==> src/rtl/seq_store_pkg.sv <==
// Shared types and constants for the Simon sequence store.
// Colour codes match the LED/tone driver encoding.
package seq_store_pkg;

    localparam int unsigned DEF_WORD_W = 2;
    localparam int unsigned DEF_DEPTH  = 8;

    typedef enum logic [1:0] {
        IDLE,
        PLAY,
        DONE
    } state_e;

    localparam logic [1:0] RED    = 2'd0;
    localparam logic [1:0] GREEN  = 2'd1;
    localparam logic [1:0] BLUE   = 2'd2;
    localparam logic [1:0] YELLOW = 2'd3;

endpackage

==> src/rtl/seq_store_ram.sv <==
// DEPTH x WORD_W flop array: one synchronous write port, one registered read port
// and one combinational read port. Array contents are deliberately not reset.
module seq_store_ram
    import seq_store_pkg::*;
#(
    parameter int unsigned WORD_W = DEF_WORD_W,
    parameter int unsigned DEPTH  = DEF_DEPTH,
    localparam int unsigned AW    = $clog2(DEPTH)
) (
    input  logic              clk,
    input  logic              resetn,
    input  logic              we,
    input  logic [AW-1:0]     wr_addr,
    input  logic [WORD_W-1:0] wr_data,
    input  logic [AW-1:0]     rd_addr,
    output logic [WORD_W-1:0] rd_data,
    input  logic [AW-1:0]     ca_addr,
    output logic [WORD_W-1:0] ca_data
);

    localparam logic [AW:0] DEPTH_W = (AW+1)'(DEPTH);

    logic [WORD_W-1:0] mem [DEPTH];

    // The top only writes at length < DEPTH, so wr_addr is always in range.
    always_ff @(posedge clk) begin
        if (we) begin
            mem[wr_addr] <= wr_data;
        end
    end

    always_ff @(posedge clk or negedge resetn) begin
        if (!resetn) begin
            rd_data <= '0;
        end else if ({1'b0, rd_addr} < DEPTH_W) begin
            rd_data <= mem[rd_addr];
        end
    end

    assign ca_data = ({1'b0, ca_addr} < DEPTH_W) ? mem[ca_addr] : '0;

endmodule

==> src/rtl/seq_store.sv <==
// Simon sequence store: append, random readback and handshaked playback.
// Optional player-input checker enabled with macro SEQ_STORE_CHECK_EN.
module seq_store
    import seq_store_pkg::*;
#(
    parameter int unsigned WORD_W = DEF_WORD_W,
    parameter int unsigned DEPTH  = DEF_DEPTH,
    localparam int unsigned AW    = $clog2(DEPTH),
    localparam int unsigned LW    = $clog2(DEPTH + 1)
) (
    input  logic              clk,
    input  logic              resetn,
    input  logic              clear,
    input  logic              push,
    input  logic [WORD_W-1:0] push_data,
    output logic              full,
    output logic              overflow,
    output logic [LW-1:0]     length,
    input  logic [AW-1:0]     rd_addr,
    output logic [WORD_W-1:0] rd_data,
    input  logic              play_start,
    output logic              play_valid,
    output logic [WORD_W-1:0] play_data,
    input  logic              play_ready,
    output logic              play_busy,
    output logic              play_done,
    input  logic              chk_valid,
    input  logic [WORD_W-1:0] chk_data,
    output logic              chk_match,
    output logic              chk_miss,
    output logic              chk_last
);

    localparam logic [LW-1:0] DEPTH_L = LW'(DEPTH);

    logic [LW-1:0]     len_q, len_d;
    logic [LW-1:0]     plen_q, plen_d;
    logic [AW-1:0]     ptr_q, ptr_d;
    state_e            state_q, state_d;
    logic              ovf_q;
    logic              we;
    logic [AW-1:0]     ca_addr;
    logic [WORD_W-1:0] ca_data;

    assign full     = (len_q == DEPTH_L);
    assign we       = push && !full && !clear;
    assign length   = len_q;
    assign overflow = ovf_q;

    seq_store_ram #(
        .WORD_W (WORD_W),
        .DEPTH  (DEPTH)
    ) u_ram (
        .clk     (clk),
        .resetn  (resetn),
        .we      (we),
        .wr_addr (len_q[AW-1:0]),
        .wr_data (push_data),
        .rd_addr (rd_addr),
        .rd_data (rd_data),
        .ca_addr (ca_addr),
        .ca_data (ca_data)
    );

    always_comb begin
        len_d = len_q;
        if (clear) begin
            len_d = '0;
        end else if (we) begin
            len_d = len_q + LW'(1);
        end
    end

    always_ff @(posedge clk or negedge resetn) begin
        if (!resetn) begin
            len_q   <= '0;
            ovf_q   <= 1'b0;
            state_q <= IDLE;
            ptr_q   <= '0;
            plen_q  <= '0;
        end else begin
            len_q   <= len_d;
            ovf_q   <= push && full && !clear;
            state_q <= state_d;
            ptr_q   <= ptr_d;
            plen_q  <= plen_d;
        end
    end

    // Playback length is latched at start so appends during PLAY do not extend it.
    always_comb begin
        state_d = state_q;
        ptr_d   = ptr_q;
        plen_d  = plen_q;
        if (clear) begin
            state_d = IDLE;
            ptr_d   = '0;
        end else begin
            unique case (state_q)
                IDLE: begin
                    if (play_start) begin
                        if (len_q != '0) begin
                            state_d = PLAY;
                            plen_d  = len_q;
                            ptr_d   = '0;
                        end else begin
                            state_d = DONE;
                        end
                    end
                end
                PLAY: begin
                    if (play_ready) begin
                        if (LW'(ptr_q) == plen_q - LW'(1)) begin
                            state_d = DONE;
                        end else begin
                            ptr_d = ptr_q + AW'(1);
                        end
                    end
                end
                DONE:    state_d = IDLE;
                default: state_d = IDLE;
            endcase
        end
    end

    always_comb begin
        play_valid = 1'b0;
        play_busy  = 1'b0;
        play_done  = 1'b0;
        play_data  = '0;
        if (state_q == PLAY) begin
            play_valid = 1'b1;
            play_busy  = 1'b1;
            play_data  = ca_data;
        end
        if (state_q == DONE) begin
            play_done = 1'b1;
        end
    end

`ifdef SEQ_STORE_CHECK_EN
    logic [AW-1:0] chk_ptr_q, chk_ptr_d;
    logic          match_q, match_d;
    logic          miss_q, miss_d;
    logic          last_q, last_d;

    // The combinational port is shared: player input is only meaningful outside PLAY.
    assign ca_addr = (state_q == PLAY) ? ptr_q : chk_ptr_q;

    always_comb begin
        chk_ptr_d = chk_ptr_q;
        match_d   = 1'b0;
        miss_d    = 1'b0;
        last_d    = 1'b0;
        if (clear) begin
            chk_ptr_d = '0;
        end else begin
            if (chk_valid) begin
                if (len_q == '0) begin
                    miss_d = 1'b1;
                end else if (chk_data == ca_data) begin
                    match_d = 1'b1;
                    if (LW'(chk_ptr_q) == len_q - LW'(1)) begin
                        last_d    = 1'b1;
                        chk_ptr_d = '0;
                    end else begin
                        chk_ptr_d = chk_ptr_q + AW'(1);
                    end
                end else begin
                    miss_d    = 1'b1;
                    chk_ptr_d = '0;
                end
            end
            if (state_q == DONE) begin
                chk_ptr_d = '0;
            end
        end
    end

    always_ff @(posedge clk or negedge resetn) begin
        if (!resetn) begin
            chk_ptr_q <= '0;
            match_q   <= 1'b0;
            miss_q    <= 1'b0;
            last_q    <= 1'b0;
        end else begin
            chk_ptr_q <= chk_ptr_d;
            match_q   <= match_d;
            miss_q    <= miss_d;
            last_q    <= last_d;
        end
    end

    assign chk_match = match_q;
    assign chk_miss  = miss_q;
    assign chk_last  = last_q;
`else
    logic unused_chk;

    assign ca_addr    = ptr_q;
    assign unused_chk = ^{chk_valid, chk_data};
    assign chk_match  = 1'b0;
    assign chk_miss   = 1'b0;
    assign chk_last   = 1'b0;
`endif

endmodule

==> config.mk <==
export PLATFORM = asap7
export DESIGN_NAME = seq_store
export DESIGN_NICKNAME = d
export VERILOG_FILES = /design/src/rtl/seq_store_pkg.sv /design/src/rtl/seq_store_ram.sv /design/src/rtl/seq_store.sv
export SDC_FILE = /design/constraint.sdc
export NUM_CORES = 1
export LEC_CHECK = 0
export ABC_AREA = 1
export BUFFER_PORTS_ARGS = -buffer_cell BUFx2_ASAP7_75t_R
export CAP_MARGIN = 5
export CORE_AREA = 1 1 8.5 8.7
export CORNER = BC
export CTS_CLUSTER_DIAMETER = 30
export DETAILED_ROUTE_END_ITERATION = 12
export DIE_AREA = 0 0 9.5 9.7
export PLACE_DENSITY = 0.86
export SLEW_MARGIN = 40
export SYNTH_ARGS = -nofsm -noshare
export SYNTH_HDL_FRONTEND = slang
export SYNTH_SLANG_ARGS = --single-unit
==> constraint.sdc <==
# times in ps, capacitances in fF
create_clock -name clk -period 340 [get_ports clk]
set_input_delay 0 -clock clk [delete_from_list [all_inputs] [get_ports clk]]
set_output_delay 0 -clock clk [all_outputs]
set_load 2 [all_outputs]
== Word level (Yosys, flattened, before mapping) ==
Memory sizes are Yosys's and may differ from the RTL's. A register that Yosys moved wholly into a read port is not among the register bits.
Index checks and enable logic that the tools add are counted.
Word-level totals
  bits in registers: 14
  latch bits: 0
  memory bits (writable): 16
  memory bits (read-only): 0
  output and inout port bits: 16
  logic and storage cells: 52
  memories: 1
Memory list
  u_ram.mem: depth 8, bits a word 2, read ports 2, clocked after Yosys merged registers in 1, write ports 1, RTL line seq_store_ram.sv:23  | logic [WORD_W-1:0] mem [DEPTH];
Operators by class
  add/subtract/negate cells: 3
  multiply operators: 0
  div/mod/pow operators: 0
  order comparisons: 0
  eq/ne operators: 9
  shift-type cells: 0
  multiplexer cells: 19
  bitwise operators: 1
  reduce and logical (&&, ||, !) cells: 14
Operator list (number)
  2-to-1 mux 3 bit: 5
  != test 3 bit (second input constant): 5
  2-to-1 mux 2 bit: 6
  2-to-1 mux 4 bit: 2
  one-hot mux 3 bit (2 select lines): 1
  AND reduction 5 bit: 1
  adder 4 x 1 -> 4 bit (second input constant): 1
  == test 3 x 4 -> 1 bit: 1
  == test 4 bit (second input constant): 1
  logical AND 1 bit: 4
  2-to-1 mux 1 bit: 4
  one-hot mux 2 bit (2 select lines): 1
  AND reduction 4 bit: 1
  nonzero test 4 bit: 1
  subtractor 4 x 1 -> 4 bit (second input constant): 1
  adder 3 x 1 -> 3 bit (second input constant): 1
  zero test 1 bit: 3
  AND reduction 3 bit: 1
  nonzero test 3 bit: 1
  == test 2 x 1 -> 1 bit (second input constant): 1
  == test 2 bit (second input constant): 1
  zero test 2 bit: 1
  nonzero test 2 bit: 1
  inverter 1 bit: 1

== Depth between registers and ports, before layout ==
Gate-level depths: netlist of the first run.
  depth after elaboration: 6
  depth in mapped cells: 9
  depth with buffers taken out: 9

== Hierarchy ==
From an unflattened synthesis of the first run, not the netlist that was laid out.
Unflattened totals
  cell total of the unflattened synthesis: 277
  area, all modules: 33.447 um^2
By module, submodules not included
  seq_store_ram: times used 1, cells an instance 158, area each 17.904 um^2
  seq_store: times used 1, cells an instance 119, area each 15.542 um^2

== Least setup slack after synthesis of the first run ==
Ideal clock, no wire load.
  path kind: reg2reg
  from: reg len_q[2], in the netlist length[2]
  to: reg plen_q[1]
  setup time: 14.7 ps
  arrival time: 158.1 ps
  data required time: 325.3 ps
  setup slack: 167.2 ps
  stages on the path, launching flop included: 7
  path buffers: 0
  period minus slack after synthesis: 172.8 ps
  path through: DFFASRHQNx1 AND3x4 NAND2x2 AND3x4 NAND2x2 NAND2x1 OA21x2
Between the ends
  word-level cells in the longest chain between the ends: 2
Ends and longest elaborated chain
  from (decl): RTL line seq_store.sv:36  | logic [LW-1:0] len_q, len_d;
  from (signal assigned): RTL line seq_store.sv:82  | len_q <= len_d;
  nonzero test 4 bit: RTL line seq_store.sv:102  | if (len_q != '0) begin
  AND reduction 4 bit (no source line)
  to (signal assigned): RTL line seq_store.sv:86  | plen_q <= plen_d;
  to (decl): RTL line seq_store.sv:37  | logic [LW-1:0] plen_q, plen_d;
No other way between the ends.
A chain may end at the register's enable or synchronous reset.

== Worst setup path in the final report of the first run ==
  from: reg ptr_q[0], in the netlist ca_addr[0]
  to: out play_data[0]
Between the ends
  word-level cells in the longest chain between the ends: 2
Ends and longest elaborated chain
  from (decl): RTL line seq_store.sv:38  | logic [AW-1:0] ptr_q, ptr_d;
  from (signal assigned): RTL line seq_store.sv:85  | ptr_q <= ptr_d;
  memory (8 x 2 bit)
  2-to-1 mux 2 bit: RTL line seq_store.sv:131  | if (state_q == PLAY) begin
  to (decl): RTL line seq_store.sv:23  | output logic [WORD_W-1:0] play_data,
No other way between the ends.

==> metrics.cfg, run 1 <==
[worst_setup_path]
r2r_start = length[0]
worst-path-buf-inv = 3
worstPathArrival_ps = 239
path_cells = INVx2, NOR2x1, AO221x1, INVx1, AOI21x1, OA21x2, BUFx2
slowest_stage = DFFASRHQNx1
endpoint_kind = output pin
path_class = reg -> out
max_stage_delay_ps = 73
crit_path_max_fanout = 10
worst_ep_required_time_ps = 340
r2r_cells = 7
reg2reg_to = ca_addr[1]
critPathLaunchType = flip-flop
rrSetupSlack_ps = 141
crit_family = flip-flops

[clock_tree]
ctsResizeCount = 0
cts.clk_slew.worst_paths_ps = 28
htreeDepth = 2
worstSkewPairLatency_ps = 40
cts_setup_buffers = 0
clk_path_buf_depth = 2
clock_sinks = 32
cts_buffers = 5
tritoncts = built
cts-root-buf = BUFx2
hold_buffers = 24

[floorplan]
die_y_um = 9.700
io_pins = 30
dieArea_um2 = 92.15
start_util_pct = 52.41
row_count = 28
dieWidth_um = 9.500
core_um2 = 56.34

[logic_synthesis]
netlist_instances = 240
syn_area_um2 = 29.52
synthArstFlopShare_pct = 50.00
yosys_warnings = 1
synth-seq-cells = 32
yosysSeqAreaShare_pct = 36.35
syn_avg_cell_area_um2 = 0.1230
yosysUniqueCellTypes = 31
synth-main-ff-cell = DFFHQNx1

[layout]
area_growth_pct = 21.38
nNetsFinal = 316
num_antenna_cells = 0
final_cells = 359
seq_area_um2 = 10.73
multiInputGateArea_um2 = 15.99
drive_gt1_share_pct = 28.38
n_fill_cell = 303

[sta]
hold_violations = 0
maxSlewHeadroom_pct = 76.41
setup_viol = 0
tightest_slew_ps = 75.49
fmax_ghz = 4.190
skew_ps = 3.805
final_max_slew_viol_count = 0
finalCriticalPeriod_ps = 238.7
setup_tns_ps = 0
fin_crit_sh_pct = 70.20
fin_ws_ps = 101.3
rsz0062_at_grt = false

[global_routing]
grt.total_usage_pct = 7.597
grt_pass1_wl_um = 893
grt_overflow_total = 0
grt_max_degree = 17
grt_pass1_vias = 2072

[worst_hold_path]
holdCritStartpoint = push_data[1]
min_to = u_ram.mem[6][1]
min_path_cells = 4
min_path_type = in -> reg

[route]
first_pass_iters = 3
num_vias = 2172
drtIter0Drc = 33
drc = 0
via_per_inst = 6.050
drt_wl_total_um = 537
wire_per_inst_um = 1.496
ant_nets = 0

[power]
p_clk_share_pct = 24.1
cellLeakagePower_nw = 19.01
combPwrFrac_pct = 39.3
p_per_area_mw_per_mm2 = 18400
power.switching_mw = 0.2435
cellInternalPower_mw = 0.4158
p_sw_share_pct = 36.94
pwr-share-seq_pct = 36.6
ir_drop_mv = 4.504

[placement]
gp_congestion = 0.5024
dp_slack_ps = 146.4
dp.cells = 327
io_buffers = 23
dp_hpwl_um = 412.9

[job]
drv_cap = 0

[outcome]
status = finished clean

[flip-flops by register name, summed over array words and instances (netlist names)]
signal and count:
ca_addr 3, length 4, overflow 1, plen_q 4, state_q 2, u_ram.mem 16, u_ram.rd_data 2
[tightest hold or removal path, cell delays in order]
cell    delay, ps
BUFx2          10
BUFx2          12
BUFx2          18
AO21x1         17
[Yosys cell counts, types with 2 or more instances]
cell / instances / area share, %
AND2x2: 3 / 0.89
AND3x1: 9 / 2.7
AND3x4: 2 / 1.4
AO21x1: 43 / 13
AO21x2: 3 / 1.0
AO221x1: 2 / 0.99
AOI21x1: 8 / 3.2
AOI221x1: 3 / 2.1
BUFx2: 5 / 1.2
BUFx3: 2 / 0.59
BUFx6f: 2 / 0.99
DFFASRHQNx1: 16 / 21
DFFHQNx1: 16 / 16
INVx1: 35 / 5.2
INVx2: 6 / 1.2
NAND2x1: 24 / 7.1
NAND2x2: 4 / 2.0
NOR2x1: 27 / 8.0
OA21x2: 9 / 3.1
OAI21x1: 9 / 3.6
XOR2x2: 2 / 1.1
[worst max path at each step]
stage | start | cells past startpoint | endpoint | slack (ps)
floorplan | length[2] | 6 | plen_q[1] | 167
global placement | length[0] | 6 | plen_q[1] | 148
detailed placement | length[0] | 6 | plen_q[1] | 146
CTS | ca_addr[0] | 7 | play_data[0] | 103
global route | ca_addr[0] | 7 | play_data[0] | 94
finish | ca_addr[0] | 7 | play_data[0] | 101
[metal layers]
layer | vias to the layer above | share of wire, % | GRT usage (%) | routed length (µm)
M1 | 879 | - | - | -
M2 | 1158 | 35 | 14.93 | 190
M3 | 108 | 52 | 16.38 | 281
M4 | 27 | 7.8 | 2.342 | 42
M5 | 0 | 4.1 | 3.100 | 22
M6 | 0 | 0 | 0 | 0
M7 | - | 0 | 0 | 0
[area by class of cell]
cell class	count	area share [%]
Sequential cell	32	29.94
Multi-Input combinational cell	156	44.63
Timing Repair Buffer	47	9.561
Clock buffer	7	3.458
Tie cell	19	2.319
Tap cell	56	4.557
Inverter	41	5.248
Clock inverter	1	0.2848
[power by group through the flow]
stage,clock network [mW],registers (mW),logic [mW]
after floorplan,0,0.229,0.237
after global placement,0,0.245,0.245
after detailed placement,0,0.246,0.248
after CTS,0.160,0.241,0.259
after global routing,0.163,0.244,0.271
final,0.159,0.241,0.259
[kinds of logic (layout without fill, tap and decap cells)]
group | count (synthesis) | count (layout) | synth area share [%]
compound gates | 79 | 79 | 27.70
xor+xnor | 3 | 3 | 1.679
buf+inv | 50 | 96 | 9.185
flops | 32 | 32 | 36.35
other cells | 2 | 19 | 0.2963
simple gates | 74 | 74 | 24.79
[cell usage in the layout, fill, tap and decap left out]
cell         synthesis  routed
AND2x2               3       3
AND3x1               9       9
AND3x4               2       2
AND5x1               1       1
AO21x1              43      43
AO21x2               3       3
AO221x1              2       2
AO22x1               1       1
AOI211x1             1       1
AOI21x1              8       8
AOI221x1             3       3
BUFx2                5      52
BUFx24               0       2
DFFASRHQNx1         16      16
DFFHQNx1            16      16
INVx1               35      35
INVx2                6       6
INVx5                0       1
NAND2x1             24      24
NAND2x2              4       4
NAND3x1              1       1
NAND3x2              1       1
NOR2x1              27      27
NOR2x2               1       1
OA21x2               9       9
OAI21x1              9       9
OR4x1                1       1
TIEHIx1              1      16
TIELOx1              1       3
XNOR2x1              1       1
XOR2x2               2       2
[metrics by stage]
stage | hold WS, ps | utilization, % | instance area, µm² | power [mW]
final | 3.242 | 63.61 | 35.84 | 0.6593
after global routing | 3.094 | 63.61 | 35.84 | 0.6780
after CTS | 1.775 | 63.61 | 35.84 | 0.6591
after detailed placement | 6.098 | 58.13 | 32.75 | 0.4938
after global placement | 6.058 | 58.13 | 32.75 | 0.4896
after floorplan | -16.90 | - | 30.27 | 0.4656
Power figures use the tool's default switching activity.
==> inputs of run 2 (changes only) <==
ABC_AREA = 0   (was 1)
CORE_AREA = 1 1 8.3 8.5   (was 1 1 8.5 8.7)
DIE_AREA = 0 0 9.3 9.5   (was 0 0 9.5 9.7)
clock period = 240 ps   (was 340 ps; I/O delays follow)
==> metrics.cfg, run 2 <==
[worst_setup_path]
critPathLaunchType = flip-flop
r2r_start = plen_q[0]
worstPathArrival_ps = 211  ; -28 ps
rrSetupSlack_ps = 31  ; -110 ps
path_common_cell = OA211x2
reg2reg_to = state_q[1]
path_cells = BUFx3, INVx1, OA211x2, OR3x1, OA211x2, BUFx2
path_class = reg -> out
endpoint_kind = output pin
worst_ep_required_time_ps = 240  ; -100 ps
max_stage_delay_ps = 48  ; -25 ps
r2r_cells = 6  ; -1
slowest_stage = DFFASRHQNx1
crit_path_max_fanout = 13  ; +3

[clock_tree]
ctsResizeCount = 0  ; unchanged
worstSkewPairLatency_ps = 37  ; -3 ps
cts_setup_buffers = 0  ; unchanged
clock_sinks = 32  ; unchanged
clk_path_buf_depth = 2  ; unchanged
tritoncts = built
cts.clk_slew.worst_paths_ps = 22  ; -6 ps
cts_buffers = 5  ; unchanged
cts-root-buf = BUFx2
htreeDepth = 2  ; unchanged

[sta]
setup_tns_ps = 0  ; unchanged
tightest_slew_ps = 58.97  ; -16.53 ps
fin_crit_sh_pct = 87.80
final_max_slew_viol_count = 0  ; unchanged
skew_ps = 2.822  ; -0.9836 ps
maxSlewHeadroom_pct = 81.57  ; +5.2 points
finalCriticalPeriod_ps = 210.7
rsz0062_at_grt = false
hold_violations = 0  ; unchanged
fmax_ghz = 4.746
setup_viol = 0  ; unchanged
fin_ws_ps = 29.28  ; -72.04 ps

[route]
wire_per_inst_um = 1.476  ; -1.3%
ant_nets = 0  ; unchanged
drtIter0Drc = 15  ; -55%
num_vias = 2133  ; -1.8%
drt-m2-wl_um = 194  ; +2.1%
wl_m3_um = 244  ; -13%
wl_m4_um = 47  ; +12%
first_pass_iters = 3  ; unchanged
via_per_inst = 6.311  ; +4.3%
drt_wl_total_um = 499  ; -7.1%
drc = 0  ; unchanged

[logic_synthesis]
synth-main-ff-cell = DFFHQNx1
syn_avg_cell_area_um2 = 0.1233  ; +0.24%
netlist_instances = 225  ; -6.3%
post-synth-top-count-cell = NAND2x1
synth_top_area_cell = DFFASRHQNx1
synth-seq-cells = 32  ; unchanged
yosysSeqAreaShare_pct = 38.68  ; +2.3 points
yosysUniqueCellTypes = 32  ; +3.2%
synth_compound_area_share_pct = 23.12  ; -4.6 points
synth_comb_area_leader = simple AND/OR/NAND/NOR gates
synthXorXnorAreaFrac_pct = 1.734  ; +0.055 points
synth-simple-area-share_pct = 28.48  ; +3.7 points
syn_area_um2 = 27.75  ; -6.0%
synth_commonest_cells = NAND2x1 (37), INVx1 (28), OA21x2 (23)
synth_fa_ha_area_share_pct = 0  ; unchanged
synth_top_area_share_pct = 21.86  ; +1.3 points
synthArstFlopShare_pct = 50.00  ; unchanged
yosys_warnings = 1  ; unchanged
ys_top_cells_by_area = DFFASRHQNx1 (22%), DFFHQNx1 (17%), NAND2x1 (12%)

[worst_hold_path]
min_path_cells = 4  ; unchanged
min_path_type = in -> reg
min_to = u_ram.rd_data[0]
holdCritStartpoint = rd_addr[2]

[global_routing]
grt_overflow_total = 0  ; unchanged
grt_pass1_vias = 1937  ; -6.5%
grt_max_degree = 17  ; unchanged
grt_pass1_wl_um = 837  ; -6.3%
grt.total_usage_pct = 7.281  ; -0.32 points

[layout]
area_growth_pct = 19.39
top_register = u_ram.mem
num_antenna_cells = 0  ; unchanged
drive_gt1_share_pct = 39.44  ; +11 points
nNetsFinal = 297  ; -6.0%
largest_register_ffs = 16  ; unchanged
final_common_cell = BUFx2
final_cell_mix = BUFx2 (46), NAND2x1 (37), INVx1 (30)

[floorplan]
io_pins = 30  ; unchanged
core_um2 = 52.75  ; -6.4%
row_count = 27  ; -3.6%
dieArea_um2 = 88.35  ; -4.1%
dieWidth_um = 9.300  ; -2.1%
start_util_pct = 52.60  ; +0.19 points
die_y_um = 9.500  ; -2.1%

[power]
cellLeakagePower_nw = 18.95  ; -0.29%
p_per_area_mw_per_mm2 = 18950  ; +3.0%
power_mw = 0.6276  ; -4.8%
ir_drop_mv = 3.820  ; -15%

[placement]
io_buffers = 23  ; unchanged
dp_hpwl_um = 376.4  ; -8.8%
dp_slack_ps = 32.65  ; -113.8 ps
gp_congestion = 0.5265  ; +4.8%

[outcome]
status = finished clean

[job]
drv_cap = 0  ; unchanged

run 2: cell count changes after synthesis, sizes merged, moves of 3 or more:
cell	previous run	this run
AND2	3	9
AND3	11	5
AND4	0	5
AO21	46	18
AOI21	8	2
AOI221	3	0
INV	41	30
NAND2	28	38
NOR2	28	6
OA21	9	23
OA211	0	17
OAI21	9	1
OR3	0	16
OR4	1	4
run 2: through the flow:
| stage | hold WS, ps | area (µm²) | util [%] | instances |
|---|---|---|---|---|
| floorplan | -16.90 | 28.49 | - | 242 |
| global route | 0.5352 | 33.13 | 62.80 | 338 |
| CTS | 0.7892 | 33.13 | 62.80 | 338 |
| global placement | 5.747 | 31.24 | 59.23 | 312 |
| detailed placement | 6.090 | 31.24 | 59.23 | 312 |
| finish | 1.032 | 33.13 | 62.80 | 338 |
run 2: worst max-delay path by stage:
stage | slack, ps | end | from | cells after the start
3_3_place_gp | 34 | state_q[1] | plen_q[0] | 6
6_report | 29 | play_data[1] | ca_addr[1] | 6
5_1_grt | 23 | play_data[0] | ca_addr[1] | 6
3_5_place_dp | 33 | state_q[1] | plen_q[0] | 6
2_1_floorplan | 38 | state_q[1] | plen_q[0] | 6
4_1_cts | 29 | play_data[0] | ca_addr[1] | 6
run 2: area by class of cell:
type	count	area [µm²]
fillers	315	19.62
well taps	54	1.575
multi-input cells	151	14.80
flip-flops and latches	32	10.73
tie cells	19	0.8311
repair buffers	44	3.251
inverters	30	1.371
clock inverters	2	0.08748
clock buffers	6	0.4811
run 2: critical path, delay by kind of cell, from the launching register on:
kind / cells / cell delay, ps
compound gates: 2 / 52
flops: 1 / 48
simple gates: 1 / 20
buf+inv: 3 / 53
run 2: where the power goes:
part	leakage, nW	internal, mW	switching, mW
clock	0.337	0.0400	0.0673
sequential	4.01	0.230	0.0457
combinational	14.6	0.139	0.106
total	19.0	0.408	0.219
run 2: metal layers:
layer | track usage (%) | part of all wire [%] | vias up
M4 | 2.205 | 9.4 | 14
M3 | 14.68 | 49 | 118
M7 | 0 | 0 | -
M1 | - | - | 849
M2 | 16.38 | 39 | 1152
M6 | 0 | 0 | 0
M5 | 2.060 | 2.4 | 0
run 2: what timing repair did:
| action | CTS | global route |
|---|---|---|
| hold endpoints to repair | 38 | 0 |
| setup endpoints to repair | 0 | 0 |
| hold buffers | 18 | 0 |
run 2: cell families (layout without fill, tap and decap cells):
family	after synthesis	after routing
XOR/XNOR	3	3
buffers and inverters	40	82
flip-flops	32	32
AO/OA/AOI/OAI	62	62
AND/OR/NAND/NOR	86	86
other	2	19
==> inputs of run 3 (changes only) <==
CORE_AREA = 1 1 8.3 10   (was 1 1 8.3 8.5)
DIE_AREA = 0 0 9.3 11   (was 0 0 9.3 9.5)
PLACE_DENSITY = 0.75   (was 0.86)
==> metrics.cfg, run 3 (synthesis results as in run 2) <==
[clock_tree]
cts_setup_buffers = 0  ; unchanged
cts_buffers = 5  ; unchanged
tritoncts = built
cts.clk_slew.worst_paths_ps = 24  ; about the same
worstSkewPairLatency_ps = 38  ; about the same
cts-root-buf = BUFx2
htreeDepth = 2  ; unchanged
clk_path_buf_depth = 2  ; unchanged
clock_sinks = 32  ; unchanged
ctsResizeCount = 0  ; unchanged

[layout]
top_register = u_ram.mem
stdcell_area_um2 = 33.65  ; +1.6%
final_cell_mix = BUFx2 (48), NAND2x1 (37), INVx1 (28)
seq_area_um2 = 10.73  ; unchanged
largest_register_ffs = 16  ; unchanged
num_antenna_cells = 0  ; unchanged
final_util_pct = 52.19  ; -11 points
multiInputGateArea_um2 = 14.80  ; unchanged
area_growth_pct = 21.28
final_common_cell = BUFx2
n_fill_cell = 344  ; +9.2%
final_cells = 351  ; +3.8%
nNetsFinal = 298  ; +0.34%
drive_gt1_share_pct = 40.35  ; +0.91 points

[worst_setup_path]
crit_family = simple AND/OR/NAND/NOR gates
path_cells = AND2x4, OR4x1, OA211x2, AO21x2, NAND2x2, AND4x2
slowest_stage = DFFASRHQNx1
crit_cells = 6  ; unchanged
path_class = reg -> reg
r2r_cells = 6  ; unchanged
worst-path-buf-inv = 0  ; -3
worst_ep_required_time_ps = 264  ; +24 ps
crit_path_max_fanout = 5  ; -8
max_stage_delay_ps = 61  ; +13 ps
endpoint_kind = flip-flop
critPathLaunchType = flip-flop
worstPathArrival_ps = 236  ; +25 ps

[floorplan]
dieArea_um2 = 102.3  ; +16%
start_util_pct = 43.04  ; -9.6 points
io_pins = 30  ; unchanged
row_count = 33  ; +22%
dieWidth_um = 9.300  ; unchanged
die_y_um = 11  ; +16%
core_um2 = 64.47  ; +22%

[worst_hold_path]
min_path_type = in -> reg
min_path_cells = 4  ; unchanged

[global_routing]
grt.total_usage_pct = 6.449  ; -0.83 points
grt_pass1_vias = 1970  ; +1.7%
grt_pass1_wl_um = 865  ; +3.3%
grt_overflow_total = 0  ; unchanged
grt_max_degree = 17  ; unchanged

[outcome]
status = finished clean

[route]
wl_m4_um = 36  ; -23%
drtIter0Drc = 26  ; +11
wl_m3_um = 254  ; +4.1%
drt_wl_total_um = 505  ; +1.2%
drt-m2-wl_um = 195  ; +0.52%
ant_nets = 0  ; unchanged
drc = 0  ; unchanged
num_vias = 2038  ; -4.5%
wire_per_inst_um = 1.439  ; -2.5%
via_per_inst = 5.806  ; -8.0%
first_pass_iters = 3  ; unchanged

[placement]
placed_cell_area_um2 = 31.59  ; +1.1%
gp_congestion = 0.5605  ; +6.5%
io_buffers = 23  ; unchanged
dp.cells = 324  ; +3.8%
dp_hpwl_um = 382.1  ; +1.5%
dp_slack_ps = 33.12  ; +0.4673 ps

[sta]
hold_violations = 0  ; unchanged
setup_tns_ps = 0  ; unchanged
setup_viol = 0  ; unchanged
holdWs_ps = 2.350  ; +1.317 ps
finalCriticalPeriod_ps = 212.0  ; +1.269 ps
rsz0062_at_grt = false
fin_crit_sh_pct = 88.33  ; +0.53 points
tightest_slew_ps = 58.28  ; -0.6911 ps
fin_ws_ps = 28.01  ; -1.269 ps
maxSlewHeadroom_pct = 81.79  ; +0.22 points
final_max_slew_viol_count = 0  ; unchanged
fmax_ghz = 4.717  ; -0.60%
skew_ps = 3.500  ; +0.6783 ps

[power]
cellLeakagePower_nw = 19.09  ; +0.75%
power_mw = 0.6410  ; +2.1%
combPwrFrac_pct = 38.1  ; -0.9 points
p_sw_share_pct = 34.18  ; -0.74 points
cellInternalPower_mw = 0.4219  ; +3.3%
p_clk_share_pct = 19.0  ; +1.9 points
power.switching_mw = 0.2191  ; about the same
pwr-share-seq_pct = 42.9  ; -1.0 points
p_per_area_mw_per_mm2 = 19050  ; +0.55%
ir_drop_mv = 3.908  ; +2.3%

[job]
drv_cap = 0  ; unchanged

==> run 3: cell count changes in the layout (fill, tap and decap cells not counted) <==
| cell | before | now |
|---|---|---|
| BUFx4f | 1 | 2 |
| INVx1 | 30 | 28 |
| BUFx2 | 46 | 48 |
==> run 3: layout make-up <==
type	instances	share of cell area [%]
clock buffers	8	1.993
inverters	30	4.073
multi-input cells	151	43.98
flip-flops and latches	32	31.89
well taps	66	5.719
tie cells	19	2.470
repair buffers	45	9.879
==> run 3: final timing paths <==
kind	start	end	slack, ps
worst max-delay path	plen_q[0]	state_q[1]	28
worst min-delay path	clear	length[1]	2
worst max register to register	plen_q[0]	state_q[1]	28
worst min register to register	u_ram.mem[3][0]	u_ram.mem[3][0]	46
max in group asynchronous	resetn	ca_addr[0]	214
min in group asynchronous	resetn	overflow	12
==> run 3: worst reg2reg max path, stage delays in order (launching register included) <==
cell	delay, ps
DFFASRHQNx1	61
AND2x4	24
OR4x1	25
OA211x2	28
AO21x2	25
NAND2x2	10
AND4x2	26
==> run 3: timing repair <==
item	in CTS	in global routing
endpoints found under the setup margin	0	0
hold buffers	18	1
hold endpoints to repair	38	1
==> run 3: power groups by stage <==
stage / clock, mW / sequential [mW] / combinational (mW)
floorplan: 0 / 0.276 / 0.211
global placement: 0 / 0.281 / 0.235
detailed placement: 0 / 0.281 / 0.237
CTS: 0.123 / 0.275 / 0.245
global route: 0.129 / 0.279 / 0.257
finish: 0.122 / 0.275 / 0.244
==> run 3: layer usage <==
metal / part of all wire, % / vias up / global-route usage [%]
M6: 0 / 0 / 0
M3: 50 / 84 / 13.45
M4: 7.1 / 20 / 1.870
M2: 39 / 1083 / 13.47
M1: - / 851 / -
M7: 0 / - / 0
M5: 3.6 / 0 / 2.578
